### src/rtl/pu_fifo.sv
// Bus-attached queue PU: push on signal_wr, replay in order on signal_oe.
// Optional PU_FIFO_ERR_ATTR_EN flags underflow/overflow on attr_out[0].
module pu_fifo #(
  parameter int DATA_WIDTH = 32,
  parameter int ATTR_WIDTH = 4,
  parameter int DEPTH      = 8,
  parameter int ADDR_WIDTH = 3
) (
  input  logic                  clk,
  input  logic                  rst_n,
  input  logic                  signal_wr,
  input  logic [DATA_WIDTH-1:0] data_in,
  input  logic [ATTR_WIDTH-1:0] attr_in,
  input  logic                  signal_oe,
  input  logic                  signal_clr,
  output logic [DATA_WIDTH-1:0] data_out,
  output logic [ATTR_WIDTH-1:0] attr_out,
  output logic [ADDR_WIDTH:0]   count,
  output logic                  full,
  output logic                  empty,
  output logic                  overflow,
  output logic                  underflow
);

  localparam int EW = ATTR_WIDTH + DATA_WIDTH;
  localparam logic [ADDR_WIDTH:0] FULL_CNT = (ADDR_WIDTH+1)'(DEPTH);

  logic [EW-1:0]         mem_q [DEPTH];
  logic [ADDR_WIDTH-1:0] wr_q, wr_d;
  logic [ADDR_WIDTH-1:0] rd_q, rd_d;
  logic [ADDR_WIDTH:0]   cnt_q, cnt_d;
  logic                  ovf_q, ovf_d;
  logic                  unf_q, unf_d;
  logic [DATA_WIDTH-1:0] dout_q, dout_d;
  logic [ATTR_WIDTH-1:0] aout_q, aout_d;
  logic                  do_push, do_pop;

  assign full  = (cnt_q == FULL_CNT);
  assign empty = (cnt_q == '0);

  // A pop frees a slot, so a push into a full queue survives it.
  assign do_pop  = signal_oe & ~empty & ~signal_clr;
  assign do_push = signal_wr & (~full | do_pop) & ~signal_clr;

  always_comb begin
    wr_d   = wr_q;
    rd_d   = rd_q;
    cnt_d  = cnt_q;
    ovf_d  = ovf_q;
    unf_d  = unf_q;
    dout_d = '0;
    aout_d = '0;
    if (signal_clr) begin
      wr_d  = '0;
      rd_d  = '0;
      cnt_d = '0;
      ovf_d = 1'b0;
      unf_d = 1'b0;
    end else begin
      if (do_pop) begin
        {aout_d, dout_d} = mem_q[rd_q];
        rd_d = rd_q + ADDR_WIDTH'(1);
`ifdef PU_FIFO_ERR_ATTR_EN
        if (ovf_q) aout_d[0] = 1'b1;
`endif
      end
      if (signal_oe && empty) begin
        unf_d = 1'b1;
`ifdef PU_FIFO_ERR_ATTR_EN
        aout_d = ATTR_WIDTH'(1);
`endif
      end
      if (do_push) wr_d = wr_q + ADDR_WIDTH'(1);
      if (signal_wr && !do_push) ovf_d = 1'b1;
      cnt_d = cnt_q + (ADDR_WIDTH+1)'(do_push)
                    - (ADDR_WIDTH+1)'(do_pop);
    end
  end

  always_ff @(posedge clk or negedge rst_n) begin
    if (!rst_n) begin
      wr_q   <= '0;
      rd_q   <= '0;
      cnt_q  <= '0;
      ovf_q  <= 1'b0;
      unf_q  <= 1'b0;
      dout_q <= '0;
      aout_q <= '0;
    end else begin
      wr_q   <= wr_d;
      rd_q   <= rd_d;
      cnt_q  <= cnt_d;
      ovf_q  <= ovf_d;
      unf_q  <= unf_d;
      dout_q <= dout_d;
      aout_q <= aout_d;
    end
  end

  always_ff @(posedge clk) begin
    if (do_push) mem_q[wr_q] <= {attr_in, data_in};
  end

  assign data_out  = dout_q;
  assign attr_out  = aout_q;
  assign count     = cnt_q;
  assign overflow  = ovf_q;
  assign underflow = unf_q;

endmodule
### config.mk
export PLATFORM = ihp-sg13g2
export DESIGN_NAME = pu_fifo
export DESIGN_NICKNAME = d
export VERILOG_FILES = /design/src/rtl/pu_fifo.sv
export SDC_FILE = /design/constraint.sdc
export NUM_CORES = 1
export LEC_CHECK = 0
export ABC_AREA = 1
export BUFFER_PORTS_ARGS = -buffer_cell sg13g2_buf_2
export CAP_MARGIN = 20
export CORE_MARGIN = 30
export CORE_UTILIZATION = 30
export DETAILED_ROUTE_END_ITERATION = 8
export GPL_ROUTABILITY_DRIVEN = 0
export PLACE_DENSITY_LB_ADDON = 0.1
export SYNTH_ARGS = -nofsm -noshare
export SYNTH_HDL_FRONTEND = slang
export SYNTH_SLANG_ARGS = --single-unit
### constraint.sdc
create_clock -name clk -period 1.5 [get_ports clk]
set_input_delay 0.075 -clock clk [delete_from_list [all_inputs] [get_ports clk]]
set_output_delay 0.075 -clock clk [all_outputs]
set_load 0.02 [all_outputs]
Yosys cells after proc, flatten, opt, wreduce, memory -nomap -nowiden
Memories as Yosys holds them, arrays and structs flattened. Index checks and enable logic that the tools add are counted.

Bits in registers: 48. Memory bits (writable): 288. Input bits: 41. Word-level logic and storage cells: 44. Memories: 1.

Memories: mem_q (depth 8, width 36, rd ports 1, clocked after memory_dff 0, wr ports 1, line 28) `logic [EW-1:0] mem_q [DEPTH];`.

$add $sub $neg: 4. Equality and inequality tests: 1. Mux-type cells: 15. Bitwise operators: 8. Reduce and logical (&&, ||, !) cells: 8.

Operators by type and width (number): two-way mux 32 bit (2); two-way mux 3 bit (4); two-way mux 4 bit (3); nonzero test 2 bit (4); adder 3 x 1 -> 3 bit, second input constant (2); two-way mux 1 bit (6); adder 4 x 1 -> 4 bit (1); AND 1 bit (4); == test 4 bit, second input constant (1); zero test 4 bit (1); subtractor 4 x 1 -> 4 bit (1); inverter 1 bit (3); logical AND 1 bit (2); zero test 1 bit (1); bitwise OR 1 bit (1).

Longest topological paths before layout
Gate-level depths: netlist of run 1.

Depth in word-level cells: 11. Depth in mapped cells: 12. Mapped depth without buffers: 10.

Least setup slack after synthesis of run 1
OpenSTA, ideal clock, no wires.

Kind: reg-to-reg. Start point: register cnt_q[2], in the netlist count[2]. End point: memory mem_q[7][10] in the netlist's numbering. Arrival time: 1.039 ns. Required time: 1.373 ns. Slack: 0.334 ns. Stages on the path, launching flop included: 12. Buffers on the path: 3. Period minus slack after synthesis: 1.166 ns. Cells stage by stage: dfrbpq_1 buf_8 nor2_2 nand3_1 nand2_2 nor2_2 inv_2 nor2_2 nand2_2 buf_16 buf_16 o21ai_1.

Longest elaborated chain between the ends: 9.

Ends and longest elaborated chain: start, declared (line 31) `logic [ADDR_WIDTH:0] cnt_q, cnt_d;`; start signal, assigned (line 92) `cnt_q <= cnt_d;`; zero test 4 bit (line 39) `assign empty = (cnt_q == '0);`; inverter 1 bit (line 42) `assign do_pop = signal_oe & ~empty & ~signal_clr;`; AND 1 bit (2 in a row) (line 42); bitwise OR 1 bit (*) (line 43) `assign do_push = signal_wr & (~full | do_pop) & ~signal_clr;`; AND 1 bit (*) (2 in a row) (line 43); two-way mux 1 bit (*) (line 101) `if (do_push) mem_q[wr_q] <= {attr_in, data_in};`; two-way mux 1 bit (implied by the code) (*) (line 101); end, declared (line 28).

Mark *: on every way between the ends. The rest lies on a longest branch, timed or not.

Final worst setup path of run 1
Start point: input port signal_wr. End point: memory mem_q[4][28] in the netlist's numbering.

Longest elaborated chain between the ends: 4.

Ends and longest elaborated chain: start, declared (line 11) `input logic signal_wr,`; AND 1 bit (2 in a row) (line 43); two-way mux 1 bit (line 101); two-way mux 1 bit (implied by the code) (line 101).

No other way between the ends.

==> impl_metrics.tcl, run 1 <==
set metrics [dict create \
    status "finished, final reports clean" \
    area.growth.synth_to_final_pct 22.6 \
    dpl.cell_count 2047 \
    cts_root_buf "buf_16" \
    setup.worst_path.end_class "flip-flop" \
    path_max_fanout 8 \
    synth.mux.area_fraction 0 \
    die_x_um 365 \
    yosysWarnings 1 \
    drv_fanout 0 \
    p_leak_nw 3790 \
    setup_viol 0 \
    yosysSeqAreaShare 0.590 \
    synth_comb_area_leader "compound AO/OA/AOI/OAI gates" \
    max_slew.worst_pin.slew_ps 381 \
    port_buffers 84 \
    slew_violations 0 \
    clkSinkCount 336 \
    avgViaCountPerCell 5.47 \
    skew_ps 7.27 \
    hold_viol_final 0 \
    die_area_um2 133000 \
    yosys.area_share.simple 0.141 \
    final_cells 2152 \
    core_area_um2 92000 \
    hold_class "in2async" \
    io_pins 85 \
    power_density_nw_per_um2 791 \
    dp_hpwl_um 44600 \
    fill_cells 5845 \
    highest_layer "Metal4" \
    vias 11800 \
    synth_xor_xnor_area_share 0.00156 \
    drive_gt1_frac 0.123 \
    slew_headroom 0.848 \
    tns_ps 0 \
    fin_area_um2 34200 \
    cts_tree "built" \
    synth_compound_area_frac 0.170 \
    wire_per_inst_um 27.4 \
    netlist_instances 1575 \
    drc 0 \
    synth_cell_types 27 \
    cts_buffers 51 \
    drtIter0Drc 383 \
    synthesis.area_um2 27900 \
    final_nets 2189 \
    antenna_left 0 \
    grt_start_max_net_pins 9 \
    track_usage 0.0579 \
    drt-metal2-wl_um 30600 \
    drt_pre_antenna_iters 4 \
    drv_cap 0 \
    cts_max_level 3 \
    grt_first_pass_wirelength_um 88800 \
    crit_required_ps 1660 \
    dr_wl_metal4_um 444 \
    clock_path_buffers 3 \
    start_kind "primary input" \
    overflow 0 \
    taps 0 \
    grt_pass1_vias 12600 \
    antenna_found_initial 0 \
    start_util 0.303 \
    final.period_utilization 0.941 \
    clock_latency_ps 280 \
    die_h_um 365 \
    layout_min_cycle_time_ps 1410 \
    clk_pin_slew_ps 30 \
    place_area_um2 30800 \
    synth-seq-cells 336 \
    rows 80 \
    cp_data_arrival_time_ps 1570 \
    n_antenna_cell 0 \
    power.total_mw 27.0 \
    path_class "in2reg" \
    wl_metal3_um 28000 \
    ir_drop_mv 8.41 \
    max_freq_mhz 708 \
    syn_area_per_cell_um2 17.7 \
    wl_um 59000 \
]
[path summary, 6_finish.rpt]
| check | to | slack, ps | startpoint | cells after the start |
|---|---|---|---|---|
| worst max-delay path | mem_q[4][28]$_DFFE_PP_ | 90 | signal_wr | 13 |
| worst min-delay path | overflow$_DFFE_PN0P_ | 90 | rst_n | 1 |
| worst max register to register | mem_q[4][28]$_DFFE_PP_ | 120 | count[2]$_DFF_PN0_ | 11 |
| worst min register to register | underflow$_DFFE_PN0P_ | 290 | underflow$_DFFE_PN0P_ | 2 |
| max in group asynchronous | data_out[15]$_DFF_PN0_ | 950 | rst_n | 3 |
| min in group clk | wr_q[0]$_DFFE_PN0P_ | 130 | signal_clr | 5 |
[critical path, stage by stage]
cell,delay (ps)
dlygate4sd3_1,350
buf_2,80
inv_1,50
nor2_2,100
nand3_1,130
buf_4,120
nor3_1,140
buf_4,170
buf_1,100
buf_8,100
buf_8,80
nor2_1,30
a21oi_1,60
[stage by stage]
| step | setup slack, ps | util | hold WS, ps |
|---|---|---|---|
| after floorplan | 334 | - | 168 |
| after global placement | 79.6 | 0.335 | 261 |
| after detailed placement | 1.30 | 0.335 | 260 |
| after CTS | 0.251 | 0.370 | 58.1 |
| after global routing | -15.7 | 0.372 | 44.7 |
| final | 88.1 | 0.372 | 86.4 |
[sequential cells by signal, indices dropped and copies added (netlist names)]
signal / cells
attr_out: 4
data_out: 32
overflow: 1
wr_q: 3
mem_q: 288
underflow: 1
count: 4
rd_q: 3
[synthesized netlist by cell type]
master,instances,area [um^2]
a21oi_1,245,2220
a21oi_2,1,14.5
a22oi_1,46,499
and2_1,1,9.07
and3_1,37,470
buf_1,50,363
buf_16,15,680
buf_2,11,99.8
buf_4,18,261
buf_8,26,613
dfrbpq_1,336,16500
inv_1,124,675
inv_2,1,7.26
inv_4,1,10.9
nand2_1,167,1210
nand2_2,20,218
nand2b_1,1,9.07
nand3_1,80,726
nand4_1,1,10.9
nor2_1,149,1080
nor2_2,7,76.2
nor2b_1,3,27.2
nor3_1,9,81.6
nor3_2,1,16.3
o21ai_1,221,2000
tiehi,1,7.26
xnor2_1,3,43.5
[routing by layer]
| layer | GRT usage | vias to the layer above |
|---|---|---|
| Metal3 | 0.103 | 60 |
| Metal5 | 0 | - |
| Metal4 | 0 | 0 |
| Metal1 | - | 6431 |
| Metal2 | 0.130 | 5277 |
[what timing repair did]
item	CTS	global route
hold buffers	39	0
pin swaps	1	5
hold endpoints to repair	74	0
setup endpoints to repair	5	113
gates resized for setup	3	11
setup buffers	1	8
[layout by cell type, fill, tap and decap left out, types with 5 or more instances in the layout]
cell / count
dfrbpq_1: 336
tiehi: 288
a21oi_1: 245
o21ai_1: 221
nand2_1: 167
nor2_1: 149
buf_1: 141
buf_2: 139
inv_1: 124
nand3_1: 80
buf_16: 57
a22oi_1: 46
dlygate4sd3_1: 39
and3_1: 37
buf_8: 22
nand2_2: 20
buf_4: 12
nor2_2: 7
nor3_1: 5
nor3_2: 5
[area by class of cell]
type                    instances  area (um^2)  area share
flip-flops and latches        336        16500       0.481
repair buffers                353         3610       0.106
clock buffers                  57         2590      0.0756
tie cells                     288         2090      0.0611
inverters                     126          693      0.0203
multi-input cells             992         8750       0.256
[power by group]
part,internal [mW],switching [mW]
registers,14.6,0.493
clock network,5.52,2.79
logic,1.49,2.17
[cells by family after synthesis]
kind of cell,after synthesis
AO/OA/AOI/OAI,513
AND/OR/NAND/NOR,476
flip-flops,336
buffers and inverters,246
XOR/XNOR,3
other,1
Note: power is estimated with default switching activity, not from simulation.
==> run 2: changes to the inputs <==
Settings changed: ABC_AREA 1 to default, BUFFER_PORTS_ARGS -buffer_cell sg13g2_buf_2 to default, DONT_BUFFER_PORTS from default to 1, TNS_END_PERCENT from default to 20.
==> run 2 against run 1 <==
  * Largest cell class unchanged
  * Total power decreased by 8.2%
  * Register-to-register slack improved by 80 ps
  * First-iteration DRC count fell by 28%
  * Core utilization down 1.6 points
  * Critical path type unchanged
  * Critical path depth is 6 lower
==> impl_metrics.tcl, run 2 <==
set metrics [dict create \
    clkSinkCount 336 \
    start_util 0.302 \
    yosysSeqAreaShare 0.579 \
    slew_headroom 0.797 \
    holdPathStages 3 \
    io_pins 85 \
    grt_start_max_net_pins 28 \
    yosysWarnings 1 \
    overflow 0 \
    antenna_left 0 \
    synth_flop_cell "dfrbpq_1" \
    port_buffers 0 \
    cts_resized 0 \
    drc 0 \
    cp_data_arrival_time_ps 1540 \
    setup.worst_path.end_class "flip-flop" \
    taps 0 \
    max_slew.worst_pin.slew_ps 510 \
    grt_pass1_vias 10500 \
    synth_cell_types 33 \
    clock_latency_ps 280 \
    skew_ps 5.56 \
    rr_worst_depth 6 \
    synth-seq-cells 336 \
    max_stage_delay_ps 440 \
    start_kind "primary input" \
    drt_pre_antenna_iters 4 \
    n_antenna_cell 0 \
    die_h_um 368 \
    yosys.area.top_type "dfrbpq_1" \
    hold_viol_final 0 \
    cts_buffers 51 \
    fin_util 0.355 \
    cts_max_level 3 \
    ir_drop_mv 10.6 \
    power_density_nw_per_um2 743 \
    synth_top_area_frac 0.579 \
    cts_tree "built" \
    cp_cell_sequence "dlygate4sd3_1, inv_2, nand3_1, buf_4, and4_2, buf_2, mux2_1" \
    dp_hpwl_um 40500 \
    drv_fanout 0 \
    drv_cap 0 \
    final_cell_mix "dfrbpq_1, mux2_1, tiehi, o21ai_1, nand2b_1" \
    final_nets 1682 \
    area.growth.synth_to_final_pct 17.6 \
    fill_cells 5853 \
    core_area_um2 94100 \
    hold_ws_ps 47.8 \
    clock_path_buffers 3 \
    max_freq_mhz 725 \
    die_area_um2 135000 \
    cts_root_buf "buf_16" \
    slew_violations 0 \
    die_x_um 368 \
    tns_ps 0 \
    vias 9594 \
    setup_viol 0 \
    antenna_found_initial 2 \
    synth_area_leaders "dfrbpq_1, mux2_1, o21ai_1" \
    synth_commonest_cells "dfrbpq_1, mux2_1, o21ai_1" \
    status "finished, final reports clean" \
    avgViaCountPerCell 5.83 \
    track_usage 0.0560 \
    wl_um 59100 \
    wire_per_inst_um 35.9 \
    grt_first_pass_wirelength_um 85000 \
    path_class "in2reg" \
    drtIter0Drc 274 \
    final.period_utilization 0.919 \
    netlist_instances 1235 \
    mostFrequentLayoutCell "dfrbpq_1" \
    p_leak_nw 4000 \
    syn_area_per_cell_um2 23.0 \
    largest_reg_flops 288 \
    drive_gt1_frac 0.0863 \
    cpMaxStageDelayCell "dlygate4sd3_1" \
    power.total_mw 24.8 \
    yosysMostFrequentCell "dfrbpq_1" \
    rows 81 \
    rsz0062_at_grt "no" \
    hold_class "in2reg" \
    clk_pin_slew_ps 30 \
    path_max_fanout 8 \
    synthesis.area_um2 28400 \
    regMostFlops "mem_q" \
    crit_required_ps 1660 \
    layout_min_cycle_time_ps 1380 \
]
==> run 2: worst paths after layout <==
kind	startpoint	to	slack (ps)
worst max register to register	rd_q[0]$_DFFE_PN0P_	data_out[8]$_DFF_PN0_	200
worst min register to register	mem_q[1][31]$_DFFE_PP_	mem_q[1][31]$_DFFE_PP_	310
worst min-delay path	signal_wr	wr_q[2]$_DFFE_PN0P_	50
worst max-delay path	signal_oe	mem_q[4][27]$_DFFE_PP_	120
min in group asynchronous	rst_n	wr_q[2]$_DFFE_PN0P_	370
max in group asynchronous	rst_n	data_out[1]$_DFF_PN0_	330
==> run 2: worst max-delay path: cells and delay by family <==
| family | cells | cell delay [ps] |
|---|---|---|
| buffers and inverters | 4 | 900 |
| multiplexers | 1 | 200 |
| AND/OR/NAND/NOR | 2 | 360 |
==> run 2: layout make-up <==
cell class                      count  area [um^2]  area share
Tie cell                          288         2090      0.0625
Timing Repair Buffer              201         2400      0.0718
Sequential cell                   336        16500       0.493
Clock buffer                       57         2590      0.0774
Inverter                            3         18.1    0.000543
Multi-Input combinational cell    760         9870       0.295
==> run 2: metal layers <==
metal   wire length [um]  track usage  vias to the layer above
Metal4               490            0                        0
Metal5                 0            0                        -
Metal1                 -            -                     5138
Metal3             26700       0.0928                       60
Metal2             31900        0.135                     4396
==> run 2: through the flow <==
| step | instance area (um^2) | std cells | setup slack (ps) |
|---|---|---|---|
| finish | 33400 | 1645 | 121 |
| global route | 33400 | 1645 | 22.8 |
| CTS | 33300 | 1635 | 45.3 |
| detailed placement | 30000 | 1533 | 65.4 |
| global placement | 30000 | 1533 | 65.2 |
| floorplan | 30500 | 1522 | 311 |
==> run 2: cells by family (layout without fill, tap and decap cells) <==
logic type / after synthesis / count (layout) / share of synthesized area
and+or+nand+nor: 238 / 238 / 0.0825
AOI/OAI and AO/OA: 229 / 229 / 0.0779
buffers and inverters: 138 / 261 / 0.0732
muxes: 290 / 290 / 0.185
xor gates and xnor gates: 3 / 3 / 0.00153
other: 1 / 288 / 0.000255
DFF: 336 / 336 / 0.579
==> run 2: timing repair <==
item | 4_1_cts | 5_1_grt
setup endpoints to repair | 0 | 33
setup buffers | 0 | 2
endpoints found under the hold margin | 327 | 0
hold buffers | 45 | 0
==> run 2: power breakdown <==
| group | switching, mW | total [mW] | internal [mW] |
|---|---|---|---|
| registers | 0.461 | 14.3 | 13.8 |
| logic | 0.951 | 2.21 | 1.25 |
| clock network | 2.84 | 8.37 | 5.52 |
| total | 4.26 | 24.8 | 20.6 |
==> run 3: changes to the inputs <==
==> constraint.sdc (replaced) <==
create_clock -name clk -period 1.5 [get_ports clk]
set_input_delay 0.225 -clock clk [delete_from_list [all_inputs] [get_ports clk]]
set_output_delay 0.225 -clock clk [all_outputs]
set_load 0.02 [all_outputs]
==> run 3 against run 2 <==
  * Flip-flop and latch count stayed put
  * First-iteration DRC count is 26% higher
  * Core utilization is 0.76 points lower
  * Sequential power hardly changed
  * Die area is the same
  * Via count decreased by 1.2%
  * Global-route usage down 0.15 points
  * Clock skew is 1.4 ps higher
  * Clock power barely moved
  * Register-to-register slack worse by 40 ps
  * Critical path type is now reg2reg
  * Highest routed layer unchanged
==> impl_metrics.tcl, run 3 (synthesis gave the netlist of run 2 again) <==
set metrics [dict create \
    status "finished, final reports clean" \
    rsz0062_at_grt "no" \
    drive_gt1_frac 0.0819 \
    layout_min_cycle_time_ps 1340 \
    setup.worst_path.end_class "flip-flop" \
    die_area_um2 135000 \
    p_leak_nw 4040 \
    r2r_start "count[2]$_DFF_PN0_" \
    drv_cap 0 \
    crit_top_cell "buf_1" \
    taps 0 \
    tns_ps 0 \
    hold_class "in2async" \
    antenna_left 0 \
    hold_ws_ps 57.3 \
    wire_per_inst_um 35.6 \
    cp-startpoint "count[2]$_DFF_PN0_" \
    rr_worst_depth 7 \
    grt_first_pass_wirelength_um 83200 \
    drt-metal2-wl_um 30500 \
    final_cells 1599 \
    max_slew.worst_pin.slew_ps 280 \
    drtIter0Drc 346 \
    path_max_fanout 7 \
    power_density_nw_per_um2 752 \
    clock_latency_ps 290 \
    final_nets 1636 \
    final.period_utilization 0.896 \
    dr_wl_metal4_um 238 \
    avgViaCountPerCell 5.93 \
    skew_ps 6.92 \
    drv_fanout 0 \
    start_kind "flip-flop" \
    cts_root_buf "buf_16" \
    drt_pre_antenna_iters 4 \
    cpMaxStageDelayCell "mux2_1" \
    clock_path_buffers 3 \
    regMostFlops "mem_q" \
    wl_um 56900 \
    area.growth.synth_to_final_pct 15.1 \
    clk_pin_slew_ps 30 \
    antenna_found_initial 1 \
    die_x_um 368 \
    setup_viol 0 \
    crit_required_ps 1660 \
    track_usage 0.0544 \
    max_stage_delay_ps 190 \
    cts_resized 0 \
    wl_metal3_um 26200 \
    io_pins 85 \
    cp_data_arrival_time_ps 1510 \
    cp_num_cells 7 \
    cp_cell_sequence "nor3_2, nand3_1, buf_1, nand4_1, buf_4, buf_1, mux2_1" \
    cts_buffers 51 \
    mostFrequentLayoutCell "dfrbpq_1" \
    n_antenna_cell 0 \
    die_h_um 368 \
    dp_hpwl_um 40100 \
    slew_headroom 0.888 \
    port_buffers 0 \
    slew_violations 0 \
    ir_drop_mv 8.97 \
    final_cell_mix "dfrbpq_1, mux2_1, tiehi, o21ai_1, nand2b_1" \
    drc 0 \
    path_class "reg2reg" \
    rows 81 \
    core_area_um2 94100 \
    crit_buf_inv 3 \
    clkSinkCount 336 \
    dpl.cell_count 1535 \
    path_delay_family "buffers and inverters" \
    cts_tree "built" \
    cts_max_level 3 \
    start_util 0.302 \
    overflow 0 \
    grt_start_max_net_pins 49 \
    vias 9479 \
    grt_pass1_vias 10500 \
    largest_reg_flops 288 \
    hold_viol_final 0 \
    max_freq_mhz 744 \
]
[run 3: cell types whose count changed in the layout (fill, tap and decap cells not counted), sizes merged]
cell,before,now
dlygate4sd3,45,3
buf,213,209
[run 3: area by class of cell]
type	instances	area [um^2]
Multi-Input combinational cell	760	9870
Fill cell	5850	61400
Inverter	3	18.1
Timing Repair Buffer	155	1680
Clock buffer	57	2590
Sequential cell	336	16500
Tie cell	288	2090
[run 3: where the power goes]
group	switching (mW)	total, mW	internal [mW]
sequential	0.446	14.2	13.8
clock	2.83	8.35	5.52
combinational	0.840	2.01	1.17
[run 3: per-layer routing]
metal / global-route usage / vias up / part of all wire
Metal5: 0 / - / 0
Metal4: 0 / 0 / 0.0042
Metal3: 0.0919 / 34 / 0.46
Metal2: 0.129 / 4398 / 0.54
Metal1: - / 5047 / -
[run 3: repair_timing]
| item | CTS | global route |
|---|---|---|
| hold buffers | 1 | 2 |
| endpoints found under the hold margin | 9 | 2 |
| setup buffers | 3 | 0 |
| endpoints found under the setup margin | 36 | 0 |
[run 3: through the flow]
step	power, mW	util	setup slack, ps	area [um^2]
2_1_floorplan	16.0	-	311	30500
3_3_place_gp	16.3	0.319	-128	30000
3_5_place_dp	16.3	0.319	-136	30000
4_1_cts	24.8	0.347	111	32700
5_1_grt	25.4	0.348	41.6	32700
6_report	24.6	0.348	156	32700
[run 3: worst paths after layout]
path                                               end  slack, ps
worst max-delay path            mem_q[7][13]$_DFFE_PP_        160
worst min-delay path                count[3]$_DFF_PN0_         60
worst max register to register  mem_q[7][13]$_DFFE_PP_        160
worst min register to register  mem_q[5][16]$_DFFE_PP_        310
max in group asynchronous       data_out[17]$_DFF_PN0_       1370
min in group clk                 underflow$_DFFE_PN0P_         70
